### config.mk
export PLATFORM = asap7
export DESIGN_NAME = out_skew_sequencer
export DESIGN_NICKNAME = d
export VERILOG_FILES = /design/src/rtl/out_skew_sequencer.sv
export SDC_FILE = /design/constraint.sdc
export NUM_CORES = 1
export LEC_CHECK = 0
export BUFFER_PORTS_ARGS = -buffer_cell BUFx2_ASAP7_75t_R
export CORE_MARGIN = 3
export CORE_UTILIZATION = 45
export CORNER = BC
export DETAILED_ROUTE_END_ITERATION = 8
export GPL_ROUTABILITY_DRIVEN = 0
export PLACE_DENSITY = 0.76
export SYNTH_ARGS = -nofsm -noshare
export SYNTH_HDL_FRONTEND = slang
export SYNTH_SLANG_ARGS = --single-unit
### constraint.sdc
# times in ps, capacitances in fF
create_clock -name w_clock -period 450 [get_ports w_clock]
set_clock_uncertainty 10 [all_clocks]
set_input_delay 45 -clock w_clock [delete_from_list [all_inputs] [get_ports w_clock]]
set_output_delay 45 -clock w_clock [all_outputs]
set_load 10 [all_outputs]
### src/rtl/out_skew_sequencer.sv
// out_skew_sequencer: skewed vector feeder and phase controller for the output-stationary PE array
// Ports:
//   w_clock, w_reset            clock, synchronous active-high reset
//   w_start, w_k_len            tile start pulse (IDLE only) and reduction length
//   w_vec_valid, w_vec_ready    upstream handshake for one input/weight vector pair
//   w_vec_inp, w_vec_wgt        unskewed input (per row) and weight (per column) vectors
//   w_row_inp, w_col_wgt        diagonally skewed lanes to the left/top array edges
//   w_pe_ready, w_pe_rw         array enable (0 clears accumulators) and MAC/hold select
//   w_pe_stream                 PE stream select, tied low
//   w_capture, w_done, w_busy   scratchpad-visible pulse, tile-complete pulse, not-idle flag
module out_skew_sequencer #(
    parameter int ROWS                = 4,
    parameter int COLS                = 4,
    parameter int OUT_PE_INPUT_WIDTH  = 8,
    parameter int OUT_PE_WEIGHT_WIDTH = 8,
    parameter int K_MAX               = 256,
    parameter int KW                  = $clog2(K_MAX + 1)
) (
    input  logic                                w_clock,
    input  logic                                w_reset,
    input  logic                                w_start,
    input  logic [KW-1:0]                       w_k_len,
    input  logic                                w_vec_valid,
    output logic                                w_vec_ready,
    input  logic [ROWS*OUT_PE_INPUT_WIDTH-1:0]  w_vec_inp,
    input  logic [COLS*OUT_PE_WEIGHT_WIDTH-1:0] w_vec_wgt,
    output logic [ROWS*OUT_PE_INPUT_WIDTH-1:0]  w_row_inp,
    output logic [COLS*OUT_PE_WEIGHT_WIDTH-1:0] w_col_wgt,
    output logic                                w_pe_ready,
    output logic                                w_pe_rw,
    output logic                                w_pe_stream,
    output logic                                w_capture,
    output logic                                w_busy,
    output logic                                w_done
);
    localparam int IW = OUT_PE_INPUT_WIDTH;
    localparam int WW = OUT_PE_WEIGHT_WIDTH;
    localparam logic [KW-1:0] K_CAP = KW'(K_MAX);
    // FLUSH counts down from ROWS+COLS to 0 inclusive, giving ROWS+COLS+1 cycles
    localparam logic [KW-1:0] FLUSH_TOP = KW'(ROWS + COLS);

    typedef enum logic [2:0] {IDLE, CLEAR, FEED, FLUSH, DRAIN, DONE} state_t;

    state_t        state, state_n;
    logic [KW-1:0] k_q, k_n, cnt, cnt_n;
    logic          xfer, shift;

    assign xfer        = (state == FEED) && w_vec_valid && w_vec_ready;
    assign shift       = (state_n == FEED) || (state_n == FLUSH);
    assign w_pe_stream = 1'b0;

    // cnt is the accepted-vector count in FEED and the flush down-counter in FLUSH
    always_comb begin
        state_n = state;
        k_n     = k_q;
        cnt_n   = cnt;
        case (state)
            IDLE: if (w_start) begin
                state_n = CLEAR;
                k_n     = (w_k_len > K_CAP) ? K_CAP : w_k_len;
                cnt_n   = '0;
            end
            CLEAR: state_n = (k_q != '0) ? FEED : DRAIN;
            FEED: if (xfer) begin
                state_n = (cnt + 1'b1 == k_q) ? FLUSH : FEED;
                cnt_n   = (cnt + 1'b1 == k_q) ? FLUSH_TOP : cnt + 1'b1;
            end
            FLUSH: begin
                state_n = (cnt == '0) ? DRAIN : FLUSH;
                cnt_n   = (cnt == '0) ? cnt : cnt - 1'b1;
            end
            DRAIN:   state_n = DONE;
            DONE:    state_n = IDLE;
            default: state_n = IDLE;
        endcase
    end

    // Control outputs are registered decodes of the state being entered
    always_ff @(posedge w_clock) begin
        if (w_reset) begin
            state       <= IDLE;
            k_q         <= '0;
            cnt         <= '0;
            w_vec_ready <= 1'b0;
            w_pe_ready  <= 1'b0;
            w_pe_rw     <= 1'b0;
            w_capture   <= 1'b0;
            w_busy      <= 1'b0;
            w_done      <= 1'b0;
        end else begin
            state       <= state_n;
            k_q         <= k_n;
            cnt         <= cnt_n;
            w_vec_ready <= (state_n == FEED) && (cnt_n < k_n);
            w_pe_ready  <= state_n inside {FEED, FLUSH, DRAIN, DONE};
            w_pe_rw     <= state_n inside {FEED, FLUSH};
            w_capture   <= state_n == DRAIN;
            w_busy      <= state_n != IDLE;
            w_done      <= state_n == DONE;
        end
    end

    // Row lane r delays element r by r+1 cycles; bubbles shift in zeros
    for (genvar r = 0; r < ROWS; r++) begin : g_row
        logic [IW-1:0] lane [0:r];
        always_ff @(posedge w_clock) begin
            if (w_reset || !shift) begin
                for (int i = 0; i <= r; i++) lane[i] <= '0;
            end else begin
                lane[0] <= xfer ? w_vec_inp[r*IW +: IW] : '0;
                for (int i = 1; i <= r; i++) lane[i] <= lane[i-1];
            end
        end
        assign w_row_inp[r*IW +: IW] = lane[r];
    end

    for (genvar c = 0; c < COLS; c++) begin : g_col
        logic [WW-1:0] lane [0:c];
        always_ff @(posedge w_clock) begin
            if (w_reset || !shift) begin
                for (int i = 0; i <= c; i++) lane[i] <= '0;
            end else begin
                lane[0] <= xfer ? w_vec_wgt[c*WW +: WW] : '0;
                for (int i = 1; i <= c; i++) lane[i] <= lane[i-1];
            end
        end
        assign w_col_wgt[c*WW +: WW] = lane[c];
    end
endmodule

### asap7_excerpts/config.mk
# Some lines of asap7/config.mk
# The design's config.mk overrides what is set with ?=.
export DONT_USE_CELLS          = *x1p*_ASAP7* *xp*_ASAP7*
export DONT_USE_CELLS          += SDF* ICG*
export PLACE_DENSITY ?= 0.60
export MIN_ROUTING_LAYER       ?= M2
export MIN_CLK_ROUTING_LAYER   ?= M4
export MAX_ROUTING_LAYER       ?= M7
### asap7_excerpts/tech.lef
# Some lines of asap7/lef/asap7_tech_1x_201209.lef
LAYER M2
  TYPE ROUTING ;
  DIRECTION HORIZONTAL ;
  WIDTH 0.018 ;
  PITCH 0.045 0.036 ;
END M2
LAYER M3
  TYPE ROUTING ;
  DIRECTION VERTICAL ;
  PITCH 0.036 ;
  WIDTH 0.018 ;
END M3
LAYER M4
  TYPE ROUTING ;
  DIRECTION HORIZONTAL ;
  PITCH 0.048 ;
  WIDTH 0.024 ;
END M4
LAYER M5
  TYPE ROUTING ;
  DIRECTION VERTICAL ;
  PITCH 0.048 ;
  WIDTH 0.024 ;
END M5
LAYER M6
  TYPE ROUTING ;
  DIRECTION HORIZONTAL ;
  PITCH 0.064 ;
  WIDTH 0.032 ;
END M6
LAYER M7
  TYPE ROUTING ;
  DIRECTION VERTICAL ;
  PITCH 0.064 ;
  WIDTH 0.032 ;
  TYPE ROUTING ;
  DIRECTION VERTICAL ;
END M7
# Some lines of asap7/lef/asap7sc7p5t_28_R_1x_220121a.lef
SITE asap7sc7p5t
  CLASS CORE ;
  SIZE 0.054 BY 0.270 ;
END asap7sc7p5t
### asap7_excerpts/setRC.tcl
# Some lines of asap7/setRC.tcl
# Resistance in kohm and capacitance in fF, per um of wire. Final timing uses extracted values instead.
set_layer_rc -layer M2 -resistance 4.62311E-02 -capacitance 1.84542E-01
set_layer_rc -layer M3 -resistance 3.63251E-02 -capacitance 1.53955E-01
set_layer_rc -layer M4 -resistance 2.03083E-02 -capacitance 1.89434E-01
set_layer_rc -layer M5 -resistance 1.93005E-02 -capacitance 1.71593E-01
set_layer_rc -layer M6 -resistance 1.18619E-02 -capacitance 1.76146E-01
set_layer_rc -layer M7 -resistance 1.25311E-02 -capacitance 1.47030E-01
set_wire_rc -signal -resistance 3.23151E-02 -capacitance 1.73323E-01
set_wire_rc -clock -resistance 5.13971E-02 -capacitance 1.44549E-01
### asap7_excerpts/cells.lib
/* Parts of the Liberty data used for synthesis and timing (excerpt, values as in the source). It
   holds, for a selection of cell families, the type with the most total area after synthesis of the
   first run. Some cells of the worst setup path after synthesis of the first run are included. Some
   of that path's arcs have their delay table, with only the index points near the path's slews and
   loads. Further tables are examples, with their first few index points only. Units and nominal
   conditions, the same in each file, are given once. Everything else is left out. */
/* asap7/lib/NLDM/asap7sc7p5t_AO_RVT_FF_nldm_211120.lib.gz */
library (asap7sc7p5t_AO_RVT_FF_nldm_211120) {
  delay_model : table_lookup;
  capacitive_load_unit (1,ff);
  leakage_power_unit : "1pW";
  time_unit : "1ps";
  voltage_unit : "1V";
  nom_temperature : 0;
  nom_voltage : 0.77;
  operating_conditions (PVT_0P77V_0C) {
    process : 1;
    temperature : 0;
    voltage : 0.77;
  }
  lu_table_template (delay_template_7x7_x1) {
    variable_1 : input_net_transition;
    variable_2 : total_output_net_capacitance;
  }
  cell (AO21x2_ASAP7_75t_R) {
    area : 0.10206;
    pin (Y) {
      direction : output;
      function : "(A1 * A2) + (B)";
      timing () {
        related_pin : "A1";
        timing_sense : positive_unate;
        timing_type : combinational;
        cell_fall (delay_template_7x7_x1) {
          index_1 ("5, 10");
          index_2 ("2.88, 5.76");
          values ( \
            "19.9547, 24.0612", \
            "21.3542, 25.482" \
          );
        }
      }
    }
    pin (A1) {
      direction : input;
      capacitance : 0.619635;
      rise_capacitance : 0.619635;
      fall_capacitance : 0.612907;
    }
    pin (A2) {
      direction : input;
      capacitance : 0.635558;
      rise_capacitance : 0.635482;
      fall_capacitance : 0.635558;
    }
    pin (B) {
      direction : input;
      capacitance : 0.635811;
      rise_capacitance : 0.628616;
      fall_capacitance : 0.635811;
    }
  }
}
/* asap7/lib/NLDM/asap7sc7p5t_INVBUF_RVT_FF_nldm_220122.lib.gz */
library (asap7sc7p5t_INVBUF_RVT_FF_nldm_211120) {
  lu_table_template (delay_template_7x7_x1) {
    variable_1 : input_net_transition;
    variable_2 : total_output_net_capacitance;
  }
  cell (BUFx2_ASAP7_75t_R) {
    area : 0.0729;
    leakage_power () {
      value : 86.9786;
    }
    pin (Y) {
      direction : output;
      function : "A";
    }
    pin (A) {
      direction : input;
      capacitance : 0.577042;
      rise_capacitance : 0.577042;
      fall_capacitance : 0.576706;
    }
  }
  cell (BUFx6f_ASAP7_75t_R) {
    area : 0.1458;
    pin (Y) {
      direction : output;
      function : "A";
      timing () {
        related_pin : "A";
        timing_sense : positive_unate;
        timing_type : combinational;
        cell_fall (delay_template_7x7_x1) {
          index_1 ("5, 10, 20");
          index_2 ("5.76, 11.52");
          values ( \
            "13.293, 16.0337", \
            "14.9841, 17.745", \
            "18.0847, 20.795" \
          );
        }
      }
    }
    pin (A) {
      direction : input;
      capacitance : 1.33316;
      rise_capacitance : 1.33316;
      fall_capacitance : 1.32962;
    }
  }
}
/* asap7/lib/NLDM/asap7sc7p5t_SIMPLE_RVT_FF_nldm_211120.lib.gz */
library (asap7sc7p5t_SIMPLE_RVT_FF_nldm_250407) {
  lu_table_template (delay_template_7x7) {
    variable_1 : input_net_transition;
    variable_2 : total_output_net_capacitance;
  }
  power_lut_template (power_template_7x7) {
    variable_1 : input_transition_time;
    variable_2 : total_output_net_capacitance;
  }
  cell (AND2x2_ASAP7_75t_R) {
    area : 0.08748;
    cell_leakage_power : 91.3895;
    leakage_power () {
      value : 91.3895;
    }
    pin (Y) {
      direction : output;
      function : "(A * B)";
    }
    pin (A) {
      direction : input;
      capacitance : 0.565527;
      rise_capacitance : 0.565527;
      fall_capacitance : 0.554236;
    }
    pin (B) {
      direction : input;
      capacitance : 0.577011;
      rise_capacitance : 0.576139;
      fall_capacitance : 0.577011;
    }
  }
  cell (NOR2x1_ASAP7_75t_R) {
    area : 0.08748;
    cell_leakage_power : 45.8729;
    leakage_power () {
      value : 45.8729;
    }
    pin (Y) {
      direction : output;
      function : "(!A * !B)";
      internal_power () {
        related_pin : "B";
        rise_power (power_template_7x7) {
          index_1 ("5, 10, 20");
          index_2 ("0.72, 1.44, 2.88");
          values ( \
            "0.582777, 0.596245, 0.607077", \
            "0.567803, 0.578972, 0.593691", \
            "0.565157, 0.570824, 0.580211" \
          );
        }
      }
    }
    pin (A) {
      direction : input;
      capacitance : 1.08944;
      rise_capacitance : 1.05275;
      fall_capacitance : 1.08944;
    }
    pin (B) {
      direction : input;
      capacitance : 1.10419;
      rise_capacitance : 1.10419;
      fall_capacitance : 1.10223;
    }
  }
  cell (OR4x1_ASAP7_75t_R) {
    area : 0.10206;
    pin (Y) {
      direction : output;
      function : "(A) + (B) + (C) + (D)";
      timing () {
        related_pin : "D";
        timing_sense : positive_unate;
        timing_type : combinational;
        cell_fall (delay_template_7x7) {
          index_1 ("5, 10, 20, 40");
          index_2 ("0.72, 1.44");
          values ( \
            "25.4774, 28.3551", \
            "26.2724, 29.148", \
            "27.7786, 30.6621", \
            "30.1552, 33.0999" \
          );
        }
      }
    }
    pin (A) {
      direction : input;
      capacitance : 0.65693;
      rise_capacitance : 0.65693;
      fall_capacitance : 0.65538;
    }
    pin (B) {
      direction : input;
      capacitance : 0.613645;
      rise_capacitance : 0.602144;
      fall_capacitance : 0.613645;
    }
    pin (C) {
      direction : input;
      capacitance : 0.612334;
      rise_capacitance : 0.599666;
      fall_capacitance : 0.612334;
    }
    pin (D) {
      direction : input;
      capacitance : 0.630443;
      rise_capacitance : 0.61667;
      fall_capacitance : 0.630443;
    }
  }
}
/* asap7/lib/NLDM/asap7sc7p5t_SEQ_RVT_FF_nldm_220123.lib */
library (asap7sc7p5t_SEQ_RVT_FF_nldm_220123) {
  lu_table_template (delay_template_7x7) {
    variable_1 : input_net_transition;
    variable_2 : total_output_net_capacitance;
  }
  power_lut_template (passive_power_template_7x1) {
    variable_1 : input_transition_time;
  }
  cell (DFFHQNx1_ASAP7_75t_R) {
    area : 0.2916;
    leakage_power () {
      value : 150.698;
    }
    pin (QN) {
      direction : output;
      function : "IQN";
      timing () {
        related_pin : "CLK";
        timing_sense : non_unate;
        timing_type : rising_edge;
        cell_fall (delay_template_7x7) {
          index_1 ("5, 10");
          index_2 ("0.72, 1.44");
          values ( \
            "32.221, 35.789", \
            "33.746, 37.3171" \
          );
        }
      }
    }
    pin (CLK) {
      direction : input;
      capacitance : 0.52201;
      rise_capacitance : 0.517449;
      fall_capacitance : 0.52201;
      internal_power () {
        when : "(!D * !QN)";
        fall_power (passive_power_template_7x1) {
          index_1 ("5, 10");
          values ( \
            "0.729938, 0.724046" \
          );
        }
      }
    }
    pin (D) {
      direction : input;
      capacitance : 0.62135;
      rise_capacitance : 0.62135;
      fall_capacitance : 0.619256;
    }
    ff (IQN,IQNN) {
      clocked_on : "CLK";
      next_state : "!D";
    }
  }
}
Cells and area after synthesis of the first run, for the excerpt's cell types
{"cell_type": "DFFHQNx1", "count": 186, "total_area_um2": 54.238}
{"cell_type": "NOR2x1", "count": 116, "total_area_um2": 10.148}
{"cell_type": "AND2x2", "count": 83, "total_area_um2": 7.261}
{"cell_type": "BUFx2", "count": 61, "total_area_um2": 4.447}
{"cell_type": "BUFx6f", "count": 8, "total_area_um2": 1.166}
{"cell_type": "OR4x1", "count": 5, "total_area_um2": 0.510}
{"cell_type": "AO21x2", "count": 1, "total_area_um2": 0.102}
{"cell_type": "other types (36)", "count": 283, "total_area_um2": 24.771}
{"cell_type": "all cells", "count": 743, "total_area_um2": 102.643}

Cell delays on the worst setup path before layout of the first run
Ideal clock, no wire load.
{"block": "synth_launch", "path_kind": "reg2reg", "launch_clock_arrival_ps": 0.0}
{"cell_type": "DFFHQNx1", "arc": "CLK->QN", "edge_in_out": "rise->fall", "input_transition_ps": 0.0, "load_cap_fF": 1.33, "arc_delay_ps": 33.7, "out_arrival_ps": 33.7}
{"cell_type": "BUFx6f", "arc": "A->Y", "edge_in_out": "fall->fall", "input_transition_ps": 16.7, "load_cap_fF": 5.99, "arc_delay_ps": 17.2, "out_arrival_ps": 50.9}
{"cell_type": "OR4x1", "arc": "D->Y", "edge_in_out": "fall->fall", "input_transition_ps": 8.7, "load_cap_fF": 1.33, "arc_delay_ps": 28.5, "out_arrival_ps": 79.4}
{"cell_type": "BUFx6f", "arc": "A->Y", "edge_in_out": "fall->fall", "input_transition_ps": 13.2, "load_cap_fF": 7.67, "arc_delay_ps": 16.9, "out_arrival_ps": 96.3}
{"cell_type": "XNOR2x1", "arc": "A->Y", "edge_in_out": "fall->fall", "input_transition_ps": 10.0, "load_cap_fF": 0.56, "arc_delay_ps": 14.3, "out_arrival_ps": 110.6}
{"cell_type": "OR5x1", "arc": "E->Y", "edge_in_out": "fall->fall", "input_transition_ps": 8.3, "load_cap_fF": 0.65, "arc_delay_ps": 31.7, "out_arrival_ps": 142.3}
{"cell_type": "OR3x1", "arc": "C->Y", "edge_in_out": "fall->fall", "input_transition_ps": 10.9, "load_cap_fF": 0.52, "arc_delay_ps": 20.1, "out_arrival_ps": 162.4}
{"cell_type": "OR5x1", "arc": "B->Y", "edge_in_out": "fall->fall", "input_transition_ps": 7.6, "load_cap_fF": 1.33, "arc_delay_ps": 30.8, "out_arrival_ps": 193.2}
{"cell_type": "BUFx6f", "arc": "A->Y", "edge_in_out": "fall->fall", "input_transition_ps": 14.7, "load_cap_fF": 7.64, "arc_delay_ps": 17.3, "out_arrival_ps": 210.5}
{"cell_type": "AND2x4", "arc": "B->Y", "edge_in_out": "fall->fall", "input_transition_ps": 10.1, "load_cap_fF": 1.85, "arc_delay_ps": 14.3, "out_arrival_ps": 224.8}
{"cell_type": "AO21x2", "arc": "A1->Y", "edge_in_out": "fall->fall", "input_transition_ps": 6.6, "load_cap_fF": 3.36, "arc_delay_ps": 21.1, "out_arrival_ps": 245.9}
{"cell_type": "XNOR2x1", "arc": "B->Y", "edge_in_out": "fall->fall", "input_transition_ps": 12.8, "load_cap_fF": 1.27, "arc_delay_ps": 16.6, "out_arrival_ps": 262.6}
{"cell_type": "OR4x1", "arc": "D->Y", "edge_in_out": "fall->fall", "input_transition_ps": 12.3, "load_cap_fF": 0.43, "arc_delay_ps": 25.5, "out_arrival_ps": 288.0}
{"cell_type": "OA211x2", "arc": "B->Y", "edge_in_out": "fall->fall", "input_transition_ps": 8.4, "load_cap_fF": 0.62, "arc_delay_ps": 25.0, "out_arrival_ps": 313.0}
{"block": "synth_capture", "t_arrival_ps": 313.0, "required_ps": 429.9, "slack_ps": 116.9}

==> results of run 1 <==
logic make-up after synthesis:
kind of cell,synth area share (%)
xor+xnor,3.31
buf+inv,9.69
other cells,0.0426
flops,52.8
fa+ha+maj,0.256
compound gates,9.11
simple gates,24.8
critical path, delay by kind of cell, from the launching register on:
| family | cells | cell delay, ps |
|---|---|---|
| compound gates | 2 | 47 |
| simple gates | 6 | 213 |
| flops | 1 | 64 |
| xor+xnor | 2 | 40 |
stage by stage:
stage | hold WS [ps] | cells
floorplan | 22.8 | 743
global placement | 22.9 | 932
detailed placement | 23.0 | 932
CTS | 1.77 | 1095
global route | 0.363 | 1095
finish | 3.80 | 1095
area by class of cell:
class                   instances  area share [%]
well taps                     110            2.49
multi-input cells             389            29.9
clock inverters                14            3.25
repair buffers                280            16.0
flip-flops and latches        186            42.1
tie cells                       1          0.0340
clock buffers                  18            2.96
inverters                      97            3.30
where the power goes:
part	switching [mW]	internal [mW]	leakage [nW]
sequential	0.0131	0.635	30.7
combinational	0.109	0.101	41.3
clock	0.301	0.279	5.55
total	0.423	1.02	77.5
cells in the mapped netlist, types with 9 or more instances:
cell,instances
OAI21x1,9
NAND2x1,20
INVx1,97
AO21x1,24
OR3x1,18
AOI21x1,10
NOR2x1,116
OA211x2,9
OR2x2,9
BUFx2,61
AND3x1,16
AND2x2,83
OA21x2,13
XNOR2x2,14
DFFHQNx1,186
sequential cells by signal, summed over array words and instances (netlist names):
signal and count:
state 3, w_busy 1, w_done 1, g_col.lane 80, w_capture 1, w_pe_ready 1, g_row.lane 80, k_q 9
w_vec_ready 1, cnt 9
worst min path at each step:
stage / startpoint / cells after the start / to
floorplan: g_col[3].lane[0][7] / 1 / g_col[3].lane[1][7]
global placement: g_row[1].lane[0][1] / 1 / g_row[1].lane[0][9]
detailed placement: g_row[3].lane[1][6] / 1 / g_row[3].lane[2][6]
CTS: w_reset / 2 / cnt[3]
global route: w_reset / 2 / cnt[3]
finish: w_reset / 2 / cnt[3]
layer usage:
| layer | wire [um] | GRT usage [%] | share of wire, % | vias up |
|---|---|---|---|---|
| M1 | - | - | - | 2719 |
| M4 | 281 | 3.31 | 13 | 102 |
| M7 | 0 | 0 | 0 | - |
| M2 | 707 | 10.8 | 33 | 3339 |
| M3 | 994 | 11.0 | 46 | 384 |
| M6 | 0 | 0 | 0 | 0 |
| M5 | 165 | 3.23 | 7.7 | 0 |
==> impl_metrics.prom, run 1 <==
# TYPE chip_impl_metric gauge
chip_impl_metric{name="final_area",unit="sq um"} 129
chip_impl_metric{name="fill_cell_instance_count_of_the_final_layout",unit=""} 1016
chip_impl_metric{name="synth_seq_cells",unit=""} 186
chip_impl_metric{name="multi_input_comb_area",unit="sq um"} 38.5
chip_impl_metric{name="cts-root-to-sink-buffers",unit=""} 2
chip_impl_metric{name="initial_utilization",unit="%"} 45.9
chip_impl_info{name="timing.critical_path.from_type",value="flop"} 1
chip_impl_metric{name="die_footprint",unit="sq um"} 445
chip_impl_metric{name="report.final.setup_viol",unit=""} 0
chip_impl_metric{name="finish.utilization",unit="%"} 57.5
chip_impl_metric{name="period_minus_slack",unit="ps"} 386
chip_impl_metric{name="final-hold-violation-count",unit=""} 0
chip_impl_metric{name="die_h",unit="um"} 21.1
chip_impl_metric{name="clock_transition_at_the_registers_of_the_reported_paths",unit="ps"} 18
chip_impl_info{name="critPathSlowestCell",value="DFFHQNx1"} 1
chip_impl_info{name="most-common-layout-cells",value="BUFx2, DFFHQNx1, NOR2x1"} 1
chip_impl_metric{name="totalNegativeSetupSlack",unit="ps"} 0
chip_impl_metric{name="avgSynthCellArea",unit="sq um"} 0.138
chip_impl_metric{name="seq_area_frac_synth",unit="%"} 52.8
chip_impl_metric{name="synthDominantCellAreaShare",unit="%"} 52.8
chip_impl_metric{name="post_synthesis_net_count",unit=""} 820
chip_impl_info{name="run_status",value="complete, no violations"} 1
chip_impl_metric{name="worst-r2r-cell-count",unit=""} 10
chip_impl_metric{name="pin_count",unit=""} 148
chip_impl_metric{name="critPathMaxFanout",unit=""} 13
chip_impl_info{name="worst_setup_path_endpoint",value="w_vec_ready"} 1
chip_impl_metric{name="drtAntennaViolNets",unit=""} 0
chip_impl_metric{name="ratio_of_cells_with_drive_above_1_in_the_final_layout",unit="%"} 46.8
chip_impl_metric{name="postPlaceCellArea",unit="sq um"} 111
chip_impl_metric{name="wl",unit="mm"} 2.15
chip_impl_metric{name="synth_area",unit="sq um"} 103
chip_impl_metric{name="rrSetupSlack",unit="ps"} 64
chip_impl_info{name="r2r-start",value="cnt[1]"} 1
chip_impl_metric{name="report.final.slew_viol_count",unit=""} 0
chip_impl_metric{name="place.port_buffers",unit=""} 146
chip_impl_info{name="unrepaired_setup_endpoints_after_global_routing",value="no"} 1
chip_impl_info{name="start_point_of_the_critical_path",value="cnt[1]"} 1
chip_impl_metric{name="timing.max_slew.rel_slack",unit="%"} 62.1
chip_impl_metric{name="synth_async_sr_flop_share",unit="%"} 0
chip_impl_metric{name="clock_sinks",unit=""} 186
chip_impl_info{name="min-delay-path-class",value="in2reg"} 1
chip_impl_metric{name="timing.max_cap.violations",unit=""} 0
chip_impl_metric{name="design.final.nets",unit=""} 1049
chip_impl_metric{name="ys.warnings.count",unit=""} 3
chip_impl_metric{name="critical_path.max_stage_delay",unit="ps"} 64
chip_impl_info{name="worst-setup-path-type",value="reg2reg"} 1
chip_impl_metric{name="std_cell_rows",unit=""} 55
chip_impl_info{name="tritoncts_clock_tree",value="built"} 1
chip_impl_metric{name="p_per_area",unit="nW/um^2"} 11200
chip_impl_metric{name="grt_usage",unit="%"} 5.75
chip_impl_info{name="synth.area.top_cells",value="DFFHQNx1, NOR2x1, AND2x2, BUFx2, INVx1"} 1
chip_impl_info{name="cts_root_buffer",value="BUFx4"} 1
chip_impl_metric{name="detail_route.vias_per_cell",unit=""} 5.98
chip_impl_info{name="postSynth.topFlopCell",value="DFFHQNx1"} 1
chip_impl_metric{name="drt_iter0_markers",unit=""} 142
chip_impl_metric{name="post-route-drc-count",unit=""} 0
chip_impl_info{name="timing.critical_path.to_type",value="flop"} 1
chip_impl_metric{name="clk-insertion-delay-late",unit="ps"} 64
chip_impl_metric{name="via_count_of_the_first_global_routing_pass",unit=""} 6212
chip_impl_info{name="critical_path.cell_chain",value="OR4x1, XNOR2x1, OR5x1, OR3x1, OR5x1, AND2x4, AO21x2, XNOR2x1, OR4x1, OA211x2"} 1
chip_impl_metric{name="cp_data_arrival_time",unit="ps"} 434
chip_impl_metric{name="max_clock_freq",unit="MHz"} 2590
chip_impl_metric{name="die_span_in_x",unit="um"} 21.1
chip_impl_metric{name="cts_setup_buffers",unit=""} 0
chip_impl_metric{name="pin_count_of_the_biggest_net_entering_global_routing",unit=""} 72
chip_impl_metric{name="dr_vias",unit=""} 6544
chip_impl_metric{name="drtPass1Iterations",unit=""} 4
chip_impl_metric{name="cts-resized-gates",unit=""} 0
chip_impl_metric{name="diodes_inserted",unit=""} 0
chip_impl_metric{name="grt_overflow_total",unit=""} 0
chip_impl_info{name="reg2reg_to",value="w_vec_ready"} 1
chip_impl_metric{name="placement.setup.worst_slack",unit="ps"} 67.9
chip_impl_metric{name="post_synth_cell_types",unit=""} 43
chip_impl_metric{name="total_power",unit="mW"} 1.44
chip_impl_metric{name="critPathRequiredTime",unit="ps"} 499
chip_impl_metric{name="cts-buffers-inserted",unit=""} 17
chip_impl_metric{name="irDropWorstVdd",unit="mV"} 3.83
chip_impl_metric{name="finalCritPeriodShare",unit="%"} 85.7
chip_impl_metric{name="grt_pass1_wl",unit="mm"} 3.24
chip_impl_info{name="mostFrequentLayoutCell",value="BUFx2"} 1
chip_impl_metric{name="cts_hold_repair.buffers",unit=""} 131
chip_impl_metric{name="max_slew.worst_pin.slew",unit="ps"} 121
chip_impl_metric{name="dp_hpwl",unit="mm"} 1.59
chip_impl_metric{name="cellLeakagePower",unit="nW"} 77.5
chip_impl_metric{name="avgRoutedWirePerCell",unit="um"} 1.96
chip_impl_metric{name="areaGrowthSynthToFinish",unit="%"} 25.4
chip_impl_metric{name="setup_ws",unit="ps"} 64.5
chip_impl_metric{name="postSynthCellCount",unit=""} 743
chip_impl_info{name="synth_top_cell_by_area",value="DFFHQNx1"} 1
chip_impl_metric{name="cts_htree_levels",unit=""} 4
chip_impl_metric{name="final-seq-area",unit="sq um"} 54.2
chip_impl_metric{name="core_area",unit="sq um"} 224
Power figures use the tool's default switching activity.
==> run 2: changes to the inputs <==
==> constraint.sdc (replaced) <==
# times in ps, capacitances in fF
create_clock -name w_clock -period 450 [get_ports w_clock]
set_clock_uncertainty 10 [all_clocks]
set_input_delay 90 -clock w_clock [delete_from_list [all_inputs] [get_ports w_clock]]
set_output_delay 90 -clock w_clock [all_outputs]
set_load 10 [all_outputs]
==> impl_metrics.prom, run 2 (synthesized netlist as in run 1, its figures left out) <==
# TYPE chip_impl_metric gauge
chip_impl_metric{name="cts_htree_levels",unit=""} 4
chip_impl_metric{name="cellLeakagePower",unit="nW"} 72.1
chip_impl_metric{name="core_area",unit="sq um"} 224
chip_impl_metric{name="cts-resized-gates",unit=""} 0
chip_impl_metric{name="total_power",unit="mW"} 1.40
chip_impl_info{name="most-common-layout-cells",value="DFFHQNx1, BUFx2, NOR2x1"} 1
chip_impl_metric{name="areaGrowthSynthToFinish",unit="%"} 16.2
chip_impl_metric{name="wl_m2",unit="um"} 643
chip_impl_metric{name="final-hold-violation-count",unit=""} 0
chip_impl_metric{name="max_slew.worst_pin.slew",unit="ps"} 207
chip_impl_metric{name="dp_hpwl",unit="mm"} 1.58
chip_impl_metric{name="grt_usage",unit="%"} 5.30
chip_impl_metric{name="irDropWorstVdd",unit="mV"} 3.80
chip_impl_metric{name="clock_sinks",unit=""} 186
chip_impl_metric{name="post-route-drc-count",unit=""} 0
chip_impl_metric{name="grt_overflow_total",unit=""} 0
chip_impl_info{name="mostFrequentLayoutCell",value="DFFHQNx1"} 1
chip_impl_metric{name="die_h",unit="um"} 21.1
chip_impl_metric{name="detail_route.vias_per_cell",unit=""} 6.10
chip_impl_metric{name="pin_count_of_the_biggest_net_entering_global_routing",unit=""} 75
chip_impl_metric{name="m3_wirelength",unit="um"} 821
chip_impl_metric{name="pin_count",unit=""} 148
chip_impl_metric{name="drt_iter0_markers",unit=""} 167
chip_impl_metric{name="final_area",unit="sq um"} 119
chip_impl_metric{name="max_clock_freq",unit="MHz"} 2600
chip_impl_metric{name="cts_setup_buffers",unit=""} 0
chip_impl_metric{name="critPathMaxFanout",unit=""} 11
chip_impl_metric{name="ratio_of_cells_with_drive_above_1_in_the_final_layout",unit="%"} 38.9
chip_impl_metric{name="grt_pass1_wl",unit="mm"} 2.97
chip_impl_info{name="timing.critical_path.to_type",value="flop"} 1
chip_impl_metric{name="timing.max_slew.rel_slack",unit="%"} 35.4
chip_impl_metric{name="postPlaceCellArea",unit="sq um"} 111
chip_impl_metric{name="cts-root-to-sink-buffers",unit=""} 2
chip_impl_metric{name="die_span_in_x",unit="um"} 21.1
chip_impl_info{name="worst-setup-path-type",value="reg2reg"} 1
chip_impl_info{name="critPathSlowestCell",value="DFFHQNx1"} 1
chip_impl_metric{name="cts_hold_repair.buffers",unit=""} 0
chip_impl_metric{name="wl",unit="mm"} 1.97
chip_impl_metric{name="m4_routed_wirelength",unit="um"} 295
chip_impl_info{name="min-delay-path-class",value="reg2reg"} 1
chip_impl_metric{name="place.port_buffers",unit=""} 146
chip_impl_metric{name="diodes_inserted",unit=""} 0
chip_impl_info{name="cts_root_buffer",value="BUFx4"} 1
chip_impl_metric{name="drtAntennaViolNets",unit=""} 0
chip_impl_metric{name="cts-buffers-inserted",unit=""} 17
chip_impl_metric{name="avgRoutedWirePerCell",unit="um"} 2.03
chip_impl_info{name="critical_path.cell_chain",value="OR4x1, XNOR2x1, OR5x1, OR3x1, OR5x1, AND2x4, AO21x2, XNOR2x1, OR4x1, OA211x2"} 1
chip_impl_metric{name="report.final.setup_viol",unit=""} 0
chip_impl_metric{name="dr_vias",unit=""} 5896
chip_impl_metric{name="clock_transition_at_the_registers_of_the_reported_paths",unit="ps"} 18
chip_impl_metric{name="totalNegativeSetupSlack",unit="ps"} 0
chip_impl_metric{name="critPathRequiredTime",unit="ps"} 500
chip_impl_info{name="tritoncts_clock_tree",value="built"} 1
chip_impl_metric{name="finalCritPeriodShare",unit="%"} 85.6
chip_impl_metric{name="fill_cell_instance_count_of_the_final_layout",unit=""} 1079
chip_impl_metric{name="std_cell_rows",unit=""} 55
chip_impl_metric{name="timing.max_cap.violations",unit=""} 0
chip_impl_info{name="timing.critical_path.from_type",value="flop"} 1
chip_impl_metric{name="die_footprint",unit="sq um"} 445
chip_impl_metric{name="cp_data_arrival_time",unit="ps"} 435
chip_impl_metric{name="drtPass1Iterations",unit=""} 4
chip_impl_metric{name="via_count_of_the_first_global_routing_pass",unit=""} 5468
chip_impl_metric{name="p_per_area",unit="nW/um^2"} 11700
chip_impl_metric{name="initial_utilization",unit="%"} 45.9
chip_impl_metric{name="report.final.slew_viol_count",unit=""} 0
chip_impl_metric{name="critical_path.max_stage_delay",unit="ps"} 62
chip_impl_metric{name="finish.utilization",unit="%"} 53.3
chip_impl_metric{name="design.final.nets",unit=""} 921
chip_impl_info{name="top_regs",value="g_col.lane x80, g_row.lane x80"} 1
chip_impl_info{name="unrepaired_setup_endpoints_after_global_routing",value="no"} 1
chip_impl_info{name="run_status",value="complete, no violations"} 1
chip_impl_metric{name="period_minus_slack",unit="ps"} 385
chip_impl_metric{name="clk-insertion-delay-late",unit="ps"} 65
-- run 2: cell type report --
| class | count | area [sq um] | area share [%] |
|---|---|---|---|
| clock inverter | 15 | 4.45 | 3.73 |
| tap | 110 | 3.21 | 2.69 |
| sequential | 186 | 54.2 | 45.5 |
| tie | 1 | 0.0437 | 0.0367 |
| inverter | 97 | 4.24 | 3.56 |
| clock buffer | 17 | 3.37 | 2.82 |
| multi-input combinational | 389 | 38.5 | 32.2 |
| timing repair buffer | 152 | 11.3 | 9.46 |
-- run 2: worst paths after layout --
kind,start,end,slack (ps),depth (start not counted)
hold reg to reg,g_row[2].lane[0][15],g_row[2].lane[0][23],18,1
hold / removal,g_row[2].lane[0][15],g_row[2].lane[0][23],18,1
setup / recovery,cnt[2],w_vec_ready,65,10
setup reg to reg,cnt[2],w_vec_ready,65,10
-- run 2: layer usage --
layer	vias to the layer above	global-route usage (%)
M1	2464	-
M2	2966	9.77
M3	348	9.17
M4	116	3.90
M5	2	3.60
M6	0	0
M7	-	0
-- run 2: worst max-delay path, delay by kind of cell (launching register included) --
family                    cells  cell delay (ps)
xor gates and xnor gates      2               41
AOI/OAI and AO/OA             2               47
and+or+nand+nor               6              215
DFF                           1               62
-- run 2: power breakdown --
part,internal [mW],switching (mW)
Combinational,0.0831,0.103
Sequential,0.635,0.0115
Clock,0.256,0.308
-- run 2: metrics by stage --
step | cells | worst slack [ps] | hold WS, ps
floorplan | 743 | 104 | 22.8
global placement | 935 | 73.9 | 22.9
detailed placement | 935 | 69.6 | 23.0
CTS | 967 | 72.7 | 19.0
global route | 967 | 59.4 | 19.7
finish | 967 | 64.8 | 17.9
==> run 3: changes to the inputs <==
--- a/config.mk
+++ b/config.mk
@@ -5,6 +5,7 @@
 export SDC_FILE = /design/constraint.sdc
 export NUM_CORES = 1
 export LEC_CHECK = 0
+export ABC_AREA = 1
 export BUFFER_PORTS_ARGS = -buffer_cell BUFx2_ASAP7_75t_R
 export CORE_MARGIN = 3
 export CORE_UTILIZATION = 45
==> impl_metrics.prom, run 3 <==
# TYPE chip_impl_metric gauge
chip_impl_metric{name="period_minus_slack",unit="ps"} 393
chip_impl_metric{name="wl_m2",unit="um"} 677
chip_impl_info{name="synth.area.top_cells",value="DFFHQNx1, NOR2x1, AND3x1, INVx1, BUFx2"} 1
chip_impl_metric{name="postSynthCellCount",unit=""} 767
chip_impl_metric{name="timing.max_cap.violations",unit=""} 0
chip_impl_metric{name="timing.max_slew.rel_slack",unit="%"} 10.7
chip_impl_metric{name="drtPass1Iterations",unit=""} 4
chip_impl_metric{name="cp_data_arrival_time",unit="ps"} 437
chip_impl_metric{name="seq_area_frac_synth",unit="%"} 51.8
chip_impl_metric{name="cts-buffers-inserted",unit=""} 17
chip_impl_metric{name="grt_overflow_total",unit=""} 0
chip_impl_metric{name="synth_seq_cells",unit=""} 186
chip_impl_metric{name="p_per_area",unit="nW/um^2"} 12800
chip_impl_metric{name="report.final.slew_viol_count",unit=""} 0
chip_impl_metric{name="critical_path.n_buffers_inverters",unit=""} 2
chip_impl_metric{name="die_footprint",unit="sq um"} 452
chip_impl_metric{name="dr_vias",unit=""} 6017
chip_impl_metric{name="place.port_buffers",unit=""} 146
chip_impl_metric{name="final_area",unit="sq um"} 121
chip_impl_metric{name="ratio_of_cells_with_drive_above_1_in_the_final_layout",unit="%"} 27.4
chip_impl_metric{name="postPlaceCellArea",unit="sq um"} 114
chip_impl_metric{name="irDropWorstVdd",unit="mV"} 4.74
chip_impl_metric{name="die_span_in_x",unit="um"} 21.3
chip_impl_info{name="tritoncts_clock_tree",value="built"} 1
chip_impl_metric{name="cts_htree_levels",unit=""} 4
chip_impl_metric{name="drt_iter0_markers",unit=""} 181
chip_impl_metric{name="placement.setup.worst_slack",unit="ps"} 87.2
chip_impl_info{name="top_regs",value="g_col.lane x80, g_row.lane x80"} 1
chip_impl_metric{name="synth_area",unit="sq um"} 105
chip_impl_info{name="yosysMostFrequentCell",value="DFFHQNx1"} 1
chip_impl_metric{name="clock_transition_at_the_registers_of_the_reported_paths",unit="ps"} 16
chip_impl_metric{name="initial_utilization",unit="%"} 46.3
chip_impl_metric{name="design.final.nets",unit=""} 947
chip_impl_metric{name="diodes_inserted",unit=""} 0
chip_impl_metric{name="wl",unit="mm"} 2.04
chip_impl_metric{name="cts-root-to-sink-buffers",unit=""} 2
chip_impl_info{name="timing.critical_path.from_type",value="flop"} 1
chip_impl_metric{name="critPathRequiredTime",unit="ps"} 494
chip_impl_info{name="unrepaired_setup_endpoints_after_global_routing",value="no"} 1
chip_impl_metric{name="drtAntennaViolNets",unit=""} 0
chip_impl_metric{name="core_area",unit="sq um"} 226
chip_impl_metric{name="clk-insertion-delay-late",unit="ps"} 64
chip_impl_metric{name="max_clock_freq",unit="MHz"} 2540
chip_impl_metric{name="synth_async_sr_flop_share",unit="%"} 0
chip_impl_metric{name="finalCritPeriodShare",unit="%"} 87.3
chip_impl_metric{name="cts_hold_repair.buffers",unit=""} 0
chip_impl_metric{name="critPathMaxFanout",unit=""} 97
chip_impl_info{name="timing.critical_path.to_type",value="flop"} 1
chip_impl_metric{name="std_cell_rows",unit=""} 55
chip_impl_metric{name="totalNegativeSetupSlack",unit="ps"} 0
chip_impl_metric{name="max_slew.worst_pin.slew",unit="ps"} 286
chip_impl_metric{name="post-route-drc-count",unit=""} 0
chip_impl_metric{name="avgSynthCellArea",unit="sq um"} 0.137
chip_impl_metric{name="detail_route.vias_per_cell",unit=""} 6.06
chip_impl_info{name="min-delay-path-class",value="reg2reg"} 1
chip_impl_metric{name="avgRoutedWirePerCell",unit="um"} 2.06
chip_impl_metric{name="post_synth_cell_types",unit=""} 32
chip_impl_metric{name="synthDominantCellAreaShare",unit="%"} 51.8
chip_impl_metric{name="report.final.setup_viol",unit=""} 0
chip_impl_metric{name="ys.warnings.count",unit=""} 3
chip_impl_info{name="worst-setup-path-type",value="reg2reg"} 1
chip_impl_info{name="postSynth.topFlopCell",value="DFFHQNx1"} 1
chip_impl_metric{name="die_h",unit="um"} 21.3
chip_impl_metric{name="m4_routed_wirelength",unit="um"} 231
chip_impl_info{name="mostFrequentLayoutCell",value="DFFHQNx1"} 1
chip_impl_metric{name="areaGrowthSynthToFinish",unit="%"} 15.8
chip_impl_metric{name="cts-resized-gates",unit=""} 0
chip_impl_info{name="worst_path_most_repeated_cell",value="NOR2x1"} 1
chip_impl_metric{name="via_count_of_the_first_global_routing_pass",unit=""} 5590
chip_impl_metric{name="cellLeakagePower",unit="nW"} 71.2
chip_impl_metric{name="post_synthesis_net_count",unit=""} 844
chip_impl_metric{name="pin_count",unit=""} 148
chip_impl_metric{name="setup_ws",unit="ps"} 57.0
chip_impl_metric{name="grt_usage",unit="%"} 5.48
chip_impl_info{name="synth.cells.most_frequent",value="DFFHQNx1, NOR2x1, INVx1, AND3x1, BUFx2"} 1
chip_impl_info{name="critical_path.cell_chain",value="AND2x2, INVx1, NOR2x1, NAND2x1, NOR2x1, NOR2x1, OAI21x1, BUFx6f, NOR2x1, OAI21x1, AOI21x1, OAI21x1, AOI21x1"} 1
chip_impl_info{name="critPathSlowestCell",value="DFFHQNx1"} 1
chip_impl_info{name="cts_root_buffer",value="BUFx4"} 1
chip_impl_metric{name="cts_setup_buffers",unit=""} 0
chip_impl_info{name="run_status",value="complete, no violations"} 1
chip_impl_metric{name="m3_wirelength",unit="um"} 885
chip_impl_metric{name="final-hold-violation-count",unit=""} 0
chip_impl_info{name="crit_family",value="simple AND/OR/NAND/NOR gates"} 1
chip_impl_metric{name="hold-worst-slack",unit="ps"} 16.4
chip_impl_metric{name="dp_hpwl",unit="mm"} 1.63
chip_impl_metric{name="grt_pass1_wl",unit="mm"} 3.06
chip_impl_info{name="most-common-layout-cells",value="DFFHQNx1, BUFx2, NOR2x1"} 1
chip_impl_metric{name="critical_path.max_stage_delay",unit="ps"} 68
chip_impl_info{name="synth_top_cell_by_area",value="DFFHQNx1"} 1
chip_impl_metric{name="pin_count_of_the_biggest_net_entering_global_routing",unit=""} 98
chip_impl_metric{name="clock_sinks",unit=""} 186
==> run 3: cell count changes in the layout (fill, tap and decap cells not counted), sizes merged, moves of 20 or more <==
cell   delta
AND2     -63
AND3     +60
INV      +22
NAND2    +21
OAI21    +20
OR3      -20
==> run 3: final cells by class <==
cell class	instances	area, sq um
fillers	1035	105
flip-flops and latches	186	54.2
multi-input cells	397	40.1
repair buffers	151	11.2
inverters	116	5.16
clock inverters	15	3.99
clock buffers	17	3.37
well taps	110	3.21
tie cells	1	0.0437
==> run 3: path summary, 6_finish.rpt <==
| check | startpoint | end | slack (ps) | depth (start not counted) |
|---|---|---|---|---|
| setup / recovery | cnt[0] | w_vec_ready | 57 | 13 |
| hold / removal | g_col[3].lane[0][4] | g_col[3].lane[1][4] | 16 | 1 |
| setup reg to reg | cnt[0] | w_vec_ready | 57 | 13 |
| hold reg to reg | g_col[3].lane[0][4] | g_col[3].lane[1][4] | 16 | 1 |
==> run 3: worst reg2reg max path, stage delays in order (launching register included) <==
cell      delay [ps]
DFFHQNx1          68
AND2x2            33
INVx1             12
NOR2x1            10
NAND2x1           16
NOR2x1            14
NOR2x1            20
OAI21x1           14
BUFx6f            27
NOR2x1           112
OAI21x1           15
AOI21x1           13
OAI21x1           11
AOI21x1           10
==> run 3: layer usage <==
metal,part of all wire (%),GRT usage (%),vias to the layer above
M1,-,-,2543
M4,11,2.91,134
M3,43,9.85,312
M7,0,0,-
M5,12,4.38,0
M6,0,0,0
M2,33,10.1,3028
==> run 3: stage by stage <==
stage	std cells	total power, mW	util [%]
after global placement	961	1.01	50.4
after global routing	993	1.60	53.7
after detailed placement	961	1.01	50.4
after floorplan	767	0.975	-
final	993	1.56	53.7
after CTS	993	1.56	53.7
==> run 3: cell families (layout without fill, tap and decap cells) <==
logic type / Yosys count / count (layout) / synth area share (%)
DFF: 186 / 186 / 51.8
other: 1 / 1 / 0.0417
AOI/OAI and AO/OA: 90 / 90 / 9.95
buffers and inverters: 183 / 299 / 9.94
xor gates and xnor gates: 13 / 13 / 1.99
adders and majority gates: 1 / 1 / 0.125
and+or+nand+nor: 293 / 293 / 26.2
==> run 3: power breakdown <==
group          leakage, nW  switching (mW)  internal [mW]
Clock                 5.39           0.310          0.256
Combinational         35.2           0.207          0.115
Sequential            30.7          0.0214          0.645
